## config.mk

```make
export PLATFORM = ihp-sg13g2
export DESIGN_NAME = r_cpu_ctrl
export DESIGN_NICKNAME = d
export VERILOG_FILES = /design/src/rtl/r_cpu_ctrl.sv
export SDC_FILE = /design/constraint.sdc
export NUM_CORES = 1
export LEC_CHECK = 0
export BUFFER_PORTS_ARGS = -buffer_cell sg13g2_buf_4
export CELL_PAD_IN_SITES_DETAIL_PLACEMENT = 1
export CELL_PAD_IN_SITES_GLOBAL_PLACEMENT = 1
export CORE_MARGIN = 22
export CORE_UTILIZATION = 34
export DETAILED_ROUTE_END_ITERATION = 12
export PLACE_DENSITY_LB_ADDON = 0.1
export SYNTH_ARGS = -nofsm -noshare
export SYNTH_HDL_FRONTEND = slang
export SYNTH_SLANG_ARGS = --single-unit
```

## constraint.sdc

```tcl
create_clock -name clk -period 1.3 [get_ports clk]
set_clock_uncertainty 0.15 [all_clocks]
set_input_delay 0.13 -clock clk [delete_from_list [all_inputs] [get_ports clk]]
set_output_delay 0.13 -clock clk [all_outputs]
set_load 0.02 [all_outputs]
```

## src/rtl/r_cpu_ctrl.sv

```systemverilog
// Multi-cycle Moore control unit for the R-type datapath: sequences IF/ID/EX/WB,
// issues one-cycle write strobes, traps illegal instructions and counts retired ones.
module r_cpu_ctrl #(
   parameter int ICNT_W = 16
) (
   input  logic              clk,
   input  logic              reset,
   input  logic              run,
   input  logic              step,
   input  logic [5:0]        OP,
   input  logic [5:0]        func,
   input  logic [4:0]        rd,
   output logic              PC_Write,
   output logic              IR_Write,
   output logic              AB_Write,
   output logic              F_Write,
   output logic              Flag_Write,
   output logic              OF_En,
   output logic              Reg_Write,
   output logic [3:0]        ALU_OP,
   output logic [2:0]        state,
   output logic              illegal,
   output logic [ICNT_W-1:0] icount
);

   localparam logic [2:0] S_IDLE = 3'd0;
   localparam logic [2:0] S_IF   = 3'd1;
   localparam logic [2:0] S_ID   = 3'd2;
   localparam logic [2:0] S_EX   = 3'd3;
   localparam logic [2:0] S_WB   = 3'd4;
   localparam logic [2:0] S_ERR  = 3'd5;

   logic       dec_legal;
   logic [3:0] dec_op;
   logic [2:0] state_nx;

   always_comb begin
      dec_legal = (OP == 6'b000000);
      dec_op    = 4'b0000;
      case (func)
         6'b100100: dec_op = 4'b0000;
         6'b100101: dec_op = 4'b0001;
         6'b100110: dec_op = 4'b0010;
         6'b100111: dec_op = 4'b0011;
         6'b100000: dec_op = 4'b0100;
         6'b100010: dec_op = 4'b0101;
         6'b101011: dec_op = 4'b0110;
         6'b000100: dec_op = 4'b0111;
         default:   dec_legal = 1'b0;
      endcase
   end

   always_comb begin
      state_nx = S_IDLE;
      case (state)
         S_IDLE:  state_nx = (run | step) ? S_IF : S_IDLE;
         S_IF:    state_nx = S_ID;
         S_ID:    state_nx = dec_legal ? S_EX : S_ERR;
         S_EX:    state_nx = S_WB;
         S_WB:    state_nx = run ? S_IF : S_IDLE;
         S_ERR:   state_nx = S_ERR;
         default: state_nx = S_IDLE;
      endcase
   end

   always_ff @(posedge clk or posedge reset) begin
      if (reset) begin
         state  <= S_IDLE;
         ALU_OP <= 4'b0000;
         icount <= '0;
      end else begin
         state <= state_nx;
         // ALU_OP is captured only on a legal decode, so it holds through EX/WB/IDLE
         if (state == S_ID && dec_legal) ALU_OP <= dec_op;
         if (state == S_WB) icount <= icount + ICNT_W'(1);
      end
   end

   // Strobes decode purely from registered state, so reset kills them at once
   always_comb begin
      PC_Write   = 1'b0;
      IR_Write   = 1'b0;
      AB_Write   = 1'b0;
      F_Write    = 1'b0;
      Flag_Write = 1'b0;
      OF_En      = 1'b0;
      Reg_Write  = 1'b0;
      illegal    = 1'b0;
      case (state)
         S_IF: begin
            PC_Write = 1'b1;
            IR_Write = 1'b1;
         end
         S_ID: AB_Write = 1'b1;
         S_EX: begin
            F_Write    = 1'b1;
            Flag_Write = 1'b1;
            OF_En      = (ALU_OP == 4'b0100) || (ALU_OP == 4'b0101);
         end
         S_WB:  Reg_Write = (rd != 5'd0);
         S_ERR: illegal = 1'b1;
         default: ;
      endcase
   end

endmodule

```

==> flow_metrics.tcl, run 1 <==
set metrics [dict create \
    status "finished, final reports clean" \
    period_share_pct 93.5 \
    p_clk_share_pct 13.4 \
    synth_seq_cells 22 \
    r2r_setup_slack_ps 110 \
    routedWlPerCell_um 26.3 \
    ir_worst_vdd_v 0.00656 \
    yosysSeqAreaShare_pct 52.0 \
    fmax_mhz 823 \
    ys_types 29 \
    grt_pass1_wl_mm 7.54 \
    combinationalPowerShare_pct 33.6 \
    critPathMaxFanout 5 \
    crit_arrival_ps 940 \
    max_cap_viol_count 0 \
    net-switching-power_uw 579 \
    final_layout_size_suffix_gt1_share_pct 39.3 \
    final-setup-viol-count 0 \
    clkTransAtPathRegs_ps 40 \
    synth-xor-area-share_pct 11.2 \
    synth_area_per_cell_um2 18.2 \
    min_from "run" \
    io_buffers 50 \
    cts_root_buffer "buf_4" \
    leakage_nw 185 \
    synth_fp_nets 135 \
    fp.dieW_um 122 \
    drtIter0Drc 32 \
    drtPass1Iterations 4 \
    vias_per_cell 5.26 \
    die_area_um2 14900 \
    final_nets 204 \
    fp.dieH_um 122 \
    drv_fanout 0 \
    fin_ws_ps 84.8 \
    grt_usage_pct 4.78 \
    internal_power_mw 1.58 \
    relSlewSlack_pct 92.3 \
    taps 0 \
    ys_warn_count 1 \
    dpl_worst_slack_ps 74.9 \
    stdcell_count 183 \
    hpwl_mm 4.12 \
    drc 0 \
    synth_comb_area_leader "simple AND/OR/NAND/NOR gates" \
    gp_congestion 0.533 \
    hold_ws_ps 14.3 \
    diodes 0 \
    gr-total-overflow 0 \
    startpoint "state[1]$_DFF_PP0_" \
    regToRegStartpoint "icount[4]$_DFFE_PP0P_" \
    rows 20 \
    synth-simple-area-share_pct 24.2 \
    synth.area.mux_share_pct 2.63 \
    power.density_nw_per_um2 717 \
    criticalPathCategory "register to output pin" \
    rr_endpoint "icount[8]$_DFFE_PP0P_" \
    hp-class "primary input to register" \
    seqPwrFrac_pct 53.0 \
    crit_path_end_kind "output pin" \
    postRouteAntennaNets 0 \
    crit_required_ps 1020 \
    tritoncts "built" \
    grt_pass1_vias 1102 \
    clock_path_buffers 2 \
    areaGrowthSynthToFinish_pct 45.0 \
    fin_crit_ps 1220 \
    netlist_instances 114 \
    place_inst 172 \
    synth_compound_area_share_pct 7.00 \
    wirelength_mm 4.81 \
    io_pins 52 \
    power_mw 2.16 \
    placed_area_um2 2860 \
    hold_buffers 0 \
    rsz0062_at_grt "false" \
    initial_utilization_pct 35.2 \
    htree_levels 2 \
    final-max-slew-violation-count 0 \
    worst_pin_slew_ps 192 \
    core_um2 5880 \
    numClockSinks 22 \
    syn_area_um2 2070 \
    grt_max_degree 9 \
    r2r_cells 6 \
    vias 963 \
    critPathCapture "OF_En" \
    antenna_found_initial 0 \
    fin_util_pct 51.1 \
    finalHoldViolCount 0 \
    clkLatencyLatePin_ps 190 \
    start_kind "register" \
    cts_buffers 5 \
    design_area_um2 3000 \
    tns_ps 0 \
    switching_share_pct 26.9 \
]
[cell type report]
| class | instances | area, um2 |
|---|---|---|
| repair buffers | 65 | 842 |
| clock inverters | 2 | 10.9 |
| fillers | 395 | 2870 |
| flip-flops and latches | 22 | 1080 |
| tie cells | 1 | 7.26 |
| clock buffers | 5 | 72.6 |
| inverters | 6 | 32.7 |
| multi-input cells | 82 | 960 |
[worst min path at each step]
stage                             end  slack [ps]  cells past startpoint
6_report           state[0]$_DFF_PP0_          10                      3
4_1_cts            state[0]$_DFF_PP0_           5                      3
3_5_place_dp   icount[15]$_DFFE_PP0P_         130                      1
3_3_place_gp   icount[15]$_DFFE_PP0P_         120                      1
5_1_grt            state[0]$_DFF_PP0_          10                      3
2_1_floorplan      state[0]$_DFF_PP0_         120                      2
[layout by cell type (no fill, tap or decap), types with 3 or more instances in the layout]
master / synthesis / layout
buf_4: 0 / 55
dfrbpq_1: 22 / 21
buf_1: 3 / 11
xnor2_1: 9 / 9
inv_1: 6 / 8
nand2_1: 7 / 7
nor2_1: 9 / 7
xor2_1: 7 / 7
a21o_1: 4 / 4
nand3_1: 4 / 4
buf_2: 0 / 4
nand4_1: 3 / 3
nor3_1: 4 / 3
a21oi_1: 3 / 3
nand2b_1: 3 / 3
mux2_1: 3 / 3
nor4_2: 2 / 3
o21ai_1: 3 / 3
and2_1: 4 / 3
[kinds of logic (layout without fill, tap and decap cells)]
kind of cell           Yosys count  after routing
XOR/XNOR                        16             16
flip-flops                      22             22
AND/OR/NAND/NOR                 50             50
other                            1              1
buffers and inverters            9             78
AO/OA/AOI/OAI                   13             13
multiplexers                     3              3
[Yosys cell counts]
cell type   n  share of area [%]
a21o_1      4                2.5
a21oi_1     3                1.3
a221oi_1    2                1.4
a22oi_1     1               0.52
and2_1      4                1.8
and3_2      1               0.61
and4_1      2                1.4
buf_1       3                1.1
dfrbpq_1   22                 52
inv_1       6                1.6
mux2_1      3                2.6
nand2_1     7                2.5
nand2_2     2                1.1
nand2b_1    3                1.3
nand2b_2    1               0.70
nand3_1     4                1.8
nand3b_1    1               0.61
nand4_1     3                1.6
nor2_1      9                3.2
nor2b_1     2               0.88
nor2b_2     1               0.61
nor3_1      4                1.8
nor4_1      2                1.1
nor4_2      2                2.1
o21ai_1     3                1.3
or4_1       2                1.4
tielo       1               0.35
xnor2_1     9                6.3
xor2_1      7                4.9
[critical path, stage by stage, from the launching register on]
cell and delay [ps]:
dfrbpq_1 180, buf_1 140, nand2_1 90, buf_2 110, nor4_2 90, buf_4 140
[timing repair]
action / in CTS / in global routing
gates resized for setup: 1 / 7
endpoints found under the hold margin: 0 / 0
endpoints found under the setup margin: 1 / 9
setup buffers: 0 / 4
pin swaps: 0 / 3
[routing by layer]
layer | vias up | track usage, % | wire length [um] | part of all wire, %
Metal5 | - | 0 | 0 | 0
Metal4 | 0 | 0 | 50 | 1.0
Metal3 | 10 | 7.15 | 1980 | 41
Metal1 | 545 | - | - | -
Metal2 | 408 | 12.7 | 2780 | 58
[power groups by stage]
stage	combinational, mW	sequential (mW)	clock [mW]
2_1_floorplan	0.257	1.23	0
3_3_place_gp	0.706	1.15	0
3_5_place_dp	0.720	1.15	0
4_1_cts	0.725	1.14	0.301
5_1_grt	0.791	1.15	0.323
6_report	0.724	1.14	0.289
[registers in the layout, indices dropped and copies added, names as in the netlist]
| register | cells |
|---|---|
| icount | 16 |
| ALU_OP | 3 |
| state | 3 |
Power figures use the tool's default switching activity.
==> run 2: changes to the inputs <==
--- a/config.mk
+++ b/config.mk
@@ -9,7 +9,7 @@
 export CELL_PAD_IN_SITES_DETAIL_PLACEMENT = 1
 export CELL_PAD_IN_SITES_GLOBAL_PLACEMENT = 1
 export CORE_MARGIN = 22
-export CORE_UTILIZATION = 34
+export CORE_UTILIZATION = 41
 export DETAILED_ROUTE_END_ITERATION = 12
 export PLACE_DENSITY_LB_ADDON = 0.1
 export SYNTH_ARGS = -nofsm -noshare
==> constraint.sdc (replaced) <==
create_clock -name clk -period 1.4 [get_ports clk]
set_clock_uncertainty 0.15 [all_clocks]
set_input_delay 0.14 -clock clk [delete_from_list [all_inputs] [get_ports clk]]
set_output_delay 0.14 -clock clk [all_outputs]
set_load 0.02 [all_outputs]
==> flow_metrics.tcl, run 2 (synthesis gave the netlist of run 1 again) <==
set metrics [dict create \
    power.density_nw_per_um2 674 \
    diodes 0 \
    hold_depth 3 \
    switching_share_pct 26.7 \
    wirelength_mm 4.82 \
    final_layout_size_suffix_gt1_share_pct 35.6 \
    vias_per_cell 5.61 \
    rows 18 \
    fp.dieH_um 115 \
    hpwl_mm 4.08 \
    final-setup-viol-count 0 \
    criticalPathCategory "register to register" \
    combinationalPowerShare_pct 31.3 \
    drtIter0Drc 26 \
    final_common_cell "buf_4" \
    areaGrowthSynthToFinish_pct 40.1 \
    grt_usage_pct 5.31 \
    cts_resized 0 \
    hold_ws_ps 27.9 \
    fmax_mhz 774 \
    largest_reg_flops 16 \
    cts_root_buffer "buf_4" \
    final_nets 195 \
    grt_max_degree 9 \
    initial_utilization_pct 43.2 \
    htree_levels 2 \
    routedWlPerCell_um 27.7 \
    startpoint "state[2]$_DFF_PP0_" \
    postRouteAntennaNets 0 \
    tritoncts "built" \
    hold_buffers 0 \
    critPathCapture "icount[10]$_DFFE_PP0P_" \
    r2r_setup_slack_ps 110 \
    fillers 311 \
    finalHoldViolCount 0 \
    layout_common_cells "55 x buf_4, 22 x dfrbpq_1, 9 x nor2_1, 9 x xnor2_1, 8 x inv_1" \
    status "finished, final reports clean" \
    vias 976 \
    grt_pass1_vias 1030 \
    drv_fanout 0 \
    clkTransAtPathRegs_ps 40 \
    regToRegStartpoint "state[2]$_DFF_PP0_" \
    hp-class "primary input to register" \
    leakage_nw 124 \
    net-switching-power_uw 522 \
    worst_pin_slew_ps 229 \
    rr_endpoint "icount[10]$_DFFE_PP0P_" \
    internal_power_mw 1.43 \
    start_kind "register" \
    clock_path_buffers 2 \
    io_buffers 50 \
    max_cap_viol_count 0 \
    critPathMaxFanout 6 \
    antenna_found_initial 0 \
    cts_buffers 5 \
    numClockSinks 22 \
    period_share_pct 92.3 \
    p_clk_share_pct 13.8 \
    drc 0 \
    final-max-slew-violation-count 0 \
    largest-register "icount" \
    taps 0 \
    fin_util_pct 60.5 \
    fp.dieW_um 115 \
    ir_worst_vdd_v 0.00382 \
    crit_required_ps 1320 \
    seqPwrFrac_pct 54.9 \
    io_pins 52 \
    crit_path_end_kind "register" \
    drtPass1Iterations 4 \
    gr-total-overflow 0 \
    grt_pass1_wl_mm 7.38 \
    fin_crit_ps 1290 \
    reg.largest.list "icount: 16 flops, ALU_OP: 3 flops, state: 3 flops" \
    die_area_um2 13200 \
    core_um2 4800 \
    crit_arrival_ps 1210 \
    clkLatencyLatePin_ps 190 \
    relSlewSlack_pct 90.9 \
    gp_congestion 0.537 \
    r2r_cells 5 \
    cts_setup_buffers 0 \
]
run 2: changes by cell type in the layout (fill, tap and decap cells not counted), moves of 2 or more:
| cell | delta |
|---|---|
| buf_1 | -5 |
| buf_2 | -4 |
| nor2_1 | +2 |
| nor2_2 | -2 |
run 2: metrics by stage:
step | power [mW] | TNS, ps | cells | worst slack (ps) | cell area, um2
5_1_grt | 2.05 | -1.66 | 174 | -1.66 | 2900
6_report | 1.96 | 0 | 174 | 108 | 2900
3_5_place_dp | 1.71 | 0 | 166 | 112 | 2810
3_3_place_gp | 1.70 | 0 | 166 | 162 | 2810
4_1_cts | 1.98 | 0 | 173 | 99.3 | 2900
2_1_floorplan | 1.38 | 0 | 114 | 127 | 2070
run 2: routing by layer:
layer	routed length (um)	track usage, %	vias to the layer above
Metal1	-	-	527
Metal2	2850	14.6	440
Metal3	1920	7.55	9
Metal4	57	0	0
Metal5	0	0	-
run 2: power groups by stage:
stage          Clock (mW)  Sequential, mW  Combinational (mW)
2_1_floorplan           0            1.14               0.238
3_3_place_gp            0            1.08               0.613
3_5_place_dp            0            1.09               0.625
4_1_cts             0.278            1.08               0.627
5_1_grt             0.299            1.09               0.667
6_report            0.271            1.07               0.612
run 2: worst min-delay path by stage:
stage / start / to
after floorplan: run / state[0]$_DFF_PP0_
after global placement: icount[15]$_DFFE_PP0P_ / icount[15]$_DFFE_PP0P_
after detailed placement: icount[15]$_DFFE_PP0P_ / icount[15]$_DFFE_PP0P_
after CTS: run / state[0]$_DFF_PP0_
after global routing: func[4] / ALU_OP[0]$_DFFE_PP0P_
final: run / state[0]$_DFF_PP0_
run 2: area by class of cell:
| cell class | instances | area (um2) | area share (%) |
|---|---|---|---|
| multi-input cells | 82 | 933 | 32.1 |
| tie cells | 1 | 7.26 | 0.250 |
| clock buffers | 5 | 72.6 | 2.50 |
| inverters | 6 | 32.7 | 1.13 |
| flip-flops and latches | 22 | 1080 | 37.1 |
| clock inverters | 2 | 10.9 | 0.375 |
| repair buffers | 56 | 769 | 26.5 |
run 2: worst max-delay path: stages (launching register included):
cell and delay, ps:
dfrbpq_1 240, nand2b_2 90, nor4_2 200, nand4_1 240, nor2_1 130, xor2_1 120
==> run 3: changes to the inputs <==
--- a/config.mk
+++ b/config.mk
@@ -12,6 +12,7 @@
 export CORE_UTILIZATION = 41
 export DETAILED_ROUTE_END_ITERATION = 12
 export PLACE_DENSITY_LB_ADDON = 0.1
+export RECOVER_POWER = 25
 export SYNTH_ARGS = -nofsm -noshare
 export SYNTH_HDL_FRONTEND = slang
 export SYNTH_SLANG_ARGS = --single-unit
==> flow_metrics.tcl, run 3 (synthesis gave the netlist of run 1 again) <==
set metrics [dict create \
    final-setup-viol-count 0 \
    postRouteAntennaNets 0 \
    crit_arrival_ps 1210 \
    fin_crit_ps 1290 \
    criticalPathCategory "register to register" \
    areaGrowthSynthToFinish_pct 40.1 \
    fillers 311 \
    final-max-slew-violation-count 0 \
    final_layout_size_suffix_gt1_share_pct 35.1 \
    worst_pin_slew_ps 229 \
    cts_root_buffer "buf_4" \
    io_buffers 50 \
    fp.dieH_um 115 \
    largest-register "icount" \
    largest_reg_flops 16 \
    ir_worst_vdd_v 0.00382 \
    critPathSlowestCell "dfrbpq_1" \
    finalHoldViolCount 0 \
    reg.largest.list "icount: 16 flops, ALU_OP: 3 flops, state: 3 flops" \
    cts_setup_buffers 0 \
    grt_max_degree 9 \
    net-switching-power_uw 522 \
    vias 968 \
    seqPwrFrac_pct 54.9 \
    critPathMaxFanout 6 \
    grt_pass1_vias 1030 \
    status "finished, final reports clean" \
    start_kind "register" \
    taps 0 \
    combinationalPowerShare_pct 31.3 \
    path_buf_inv 0 \
    wl_metal2_mm 2.83 \
    final_nets 195 \
    hpwl_mm 4.08 \
    cts_buffers 5 \
    cts_resized 0 \
    p_clk_share_pct 13.8 \
    clock_path_buffers 2 \
    multi_input_area_um2 933 \
    hp-class "primary input to register" \
    period_share_pct 92.3 \
    grt_pass1_wl_mm 7.38 \
    place_inst 166 \
    numClockSinks 22 \
    final_common_cell "buf_4" \
    metal3WireLength_mm 1.92 \
    dr_wl_metal4_um 66 \
    wirelength_mm 4.82 \
    switching_share_pct 26.7 \
    crit_required_ps 1320 \
    tns_ps 0 \
    drc 0 \
    drv_fanout 0 \
    routedWlPerCell_um 27.7 \
    critical_path.top_delay_family "simple AND/OR/NAND/NOR gates" \
    htree_levels 2 \
    grt_usage_pct 5.31 \
    gr-total-overflow 0 \
    diodes 0 \
    max_cap_viol_count 0 \
    fin_util_pct 60.5 \
    worstPathCellList "nand2b_2 -> nor4_2 -> nand4_1 -> nor2_1 -> xor2_1" \
    seq_area_um2 1080 \
    io_pins 52 \
    gp_congestion 0.537 \
    stdcell_count 174 \
    power_mw 1.96 \
    clkLatencyLatePin_ps 190 \
    fmax_mhz 774 \
    relSlewSlack_pct 90.9 \
    drtPass1Iterations 4 \
    die_area_um2 13200 \
    crit_path_end_kind "register" \
    tritoncts "built" \
    layout_common_cells "54 x buf_4, 22 x dfrbpq_1, 9 x nor2_1, 9 x xnor2_1, 8 x inv_1" \
    internal_power_mw 1.43 \
    rows 18 \
    antenna_found_initial 0 \
    fp.dieW_um 115 \
    leakage_nw 124 \
    cp_slowest_stage_delay_ps 240 \
    clkTransAtPathRegs_ps 40 \
    initial_utilization_pct 43.2 \
    drtIter0Drc 25 \
    vias_per_cell 5.56 \
    hold_buffers 0 \
    core_um2 4800 \
    power.density_nw_per_um2 674 \
]
[run 3: layout make-up]
cell class	instances	share of cell area [%]
timing repair buffer	56	26.5
clock buffer	5	2.50
tie	1	0.250
clock inverter	2	0.375
sequential	22	37.1
multi-input combinational	82	32.1
inverter	6	1.13
[run 3: worst register-to-register path, stage delays in order, from the launching register on]
cell,delay [ps]
dfrbpq_1,240
nand2b_2,90
nor4_2,200
nand4_1,240
nor2_1,130
xor2_1,120
[run 3: through the flow]
step | hold WS [ps] | setup WS [ps] | cell area [um2]
5_1_grt | 39.4 | -1.66 | 2900
2_1_floorplan | 131 | 127 | 2070
3_3_place_gp | 127 | 162 | 2810
3_5_place_dp | 135 | 112 | 2810
4_1_cts | 26.7 | 99.3 | 2900
6_report | 27.9 | 108 | 2900
[run 3: power by group through the flow]
stage	sequential, mW	combinational [mW]	clock [mW]
floorplan	1.14	0.238	0
global placement	1.08	0.613	0
detailed placement	1.09	0.625	0
CTS	1.08	0.627	0.278
global route	1.09	0.666	0.299
finish	1.07	0.612	0.271
[run 3: path summary, 6_finish.rpt]
path,startpoint,endpoint,slack [ps],cells past startpoint
min in group asynchronous,reset,ALU_OP[0]$_DFFE_PP0P_,290,2
max,state[2]$_DFF_PP0_,icount[10]$_DFFE_PP0P_,110,5
max reg2reg,state[2]$_DFF_PP0_,icount[10]$_DFFE_PP0P_,110,5
min reg2reg,icount[15]$_DFFE_PP0P_,icount[15]$_DFFE_PP0P_,140,1
min,run,state[0]$_DFF_PP0_,30,3
max in group asynchronous,reset,icount[0]$_DFFE_PP0P_,520,3
[run 3: per-layer routing]
metal,share of wire [%],up-vias,GRT usage [%]
Metal3,40,11,7.55
Metal4,1.4,0,0
Metal5,0,-,0
Metal2,59,430,14.6
Metal1,-,527,-
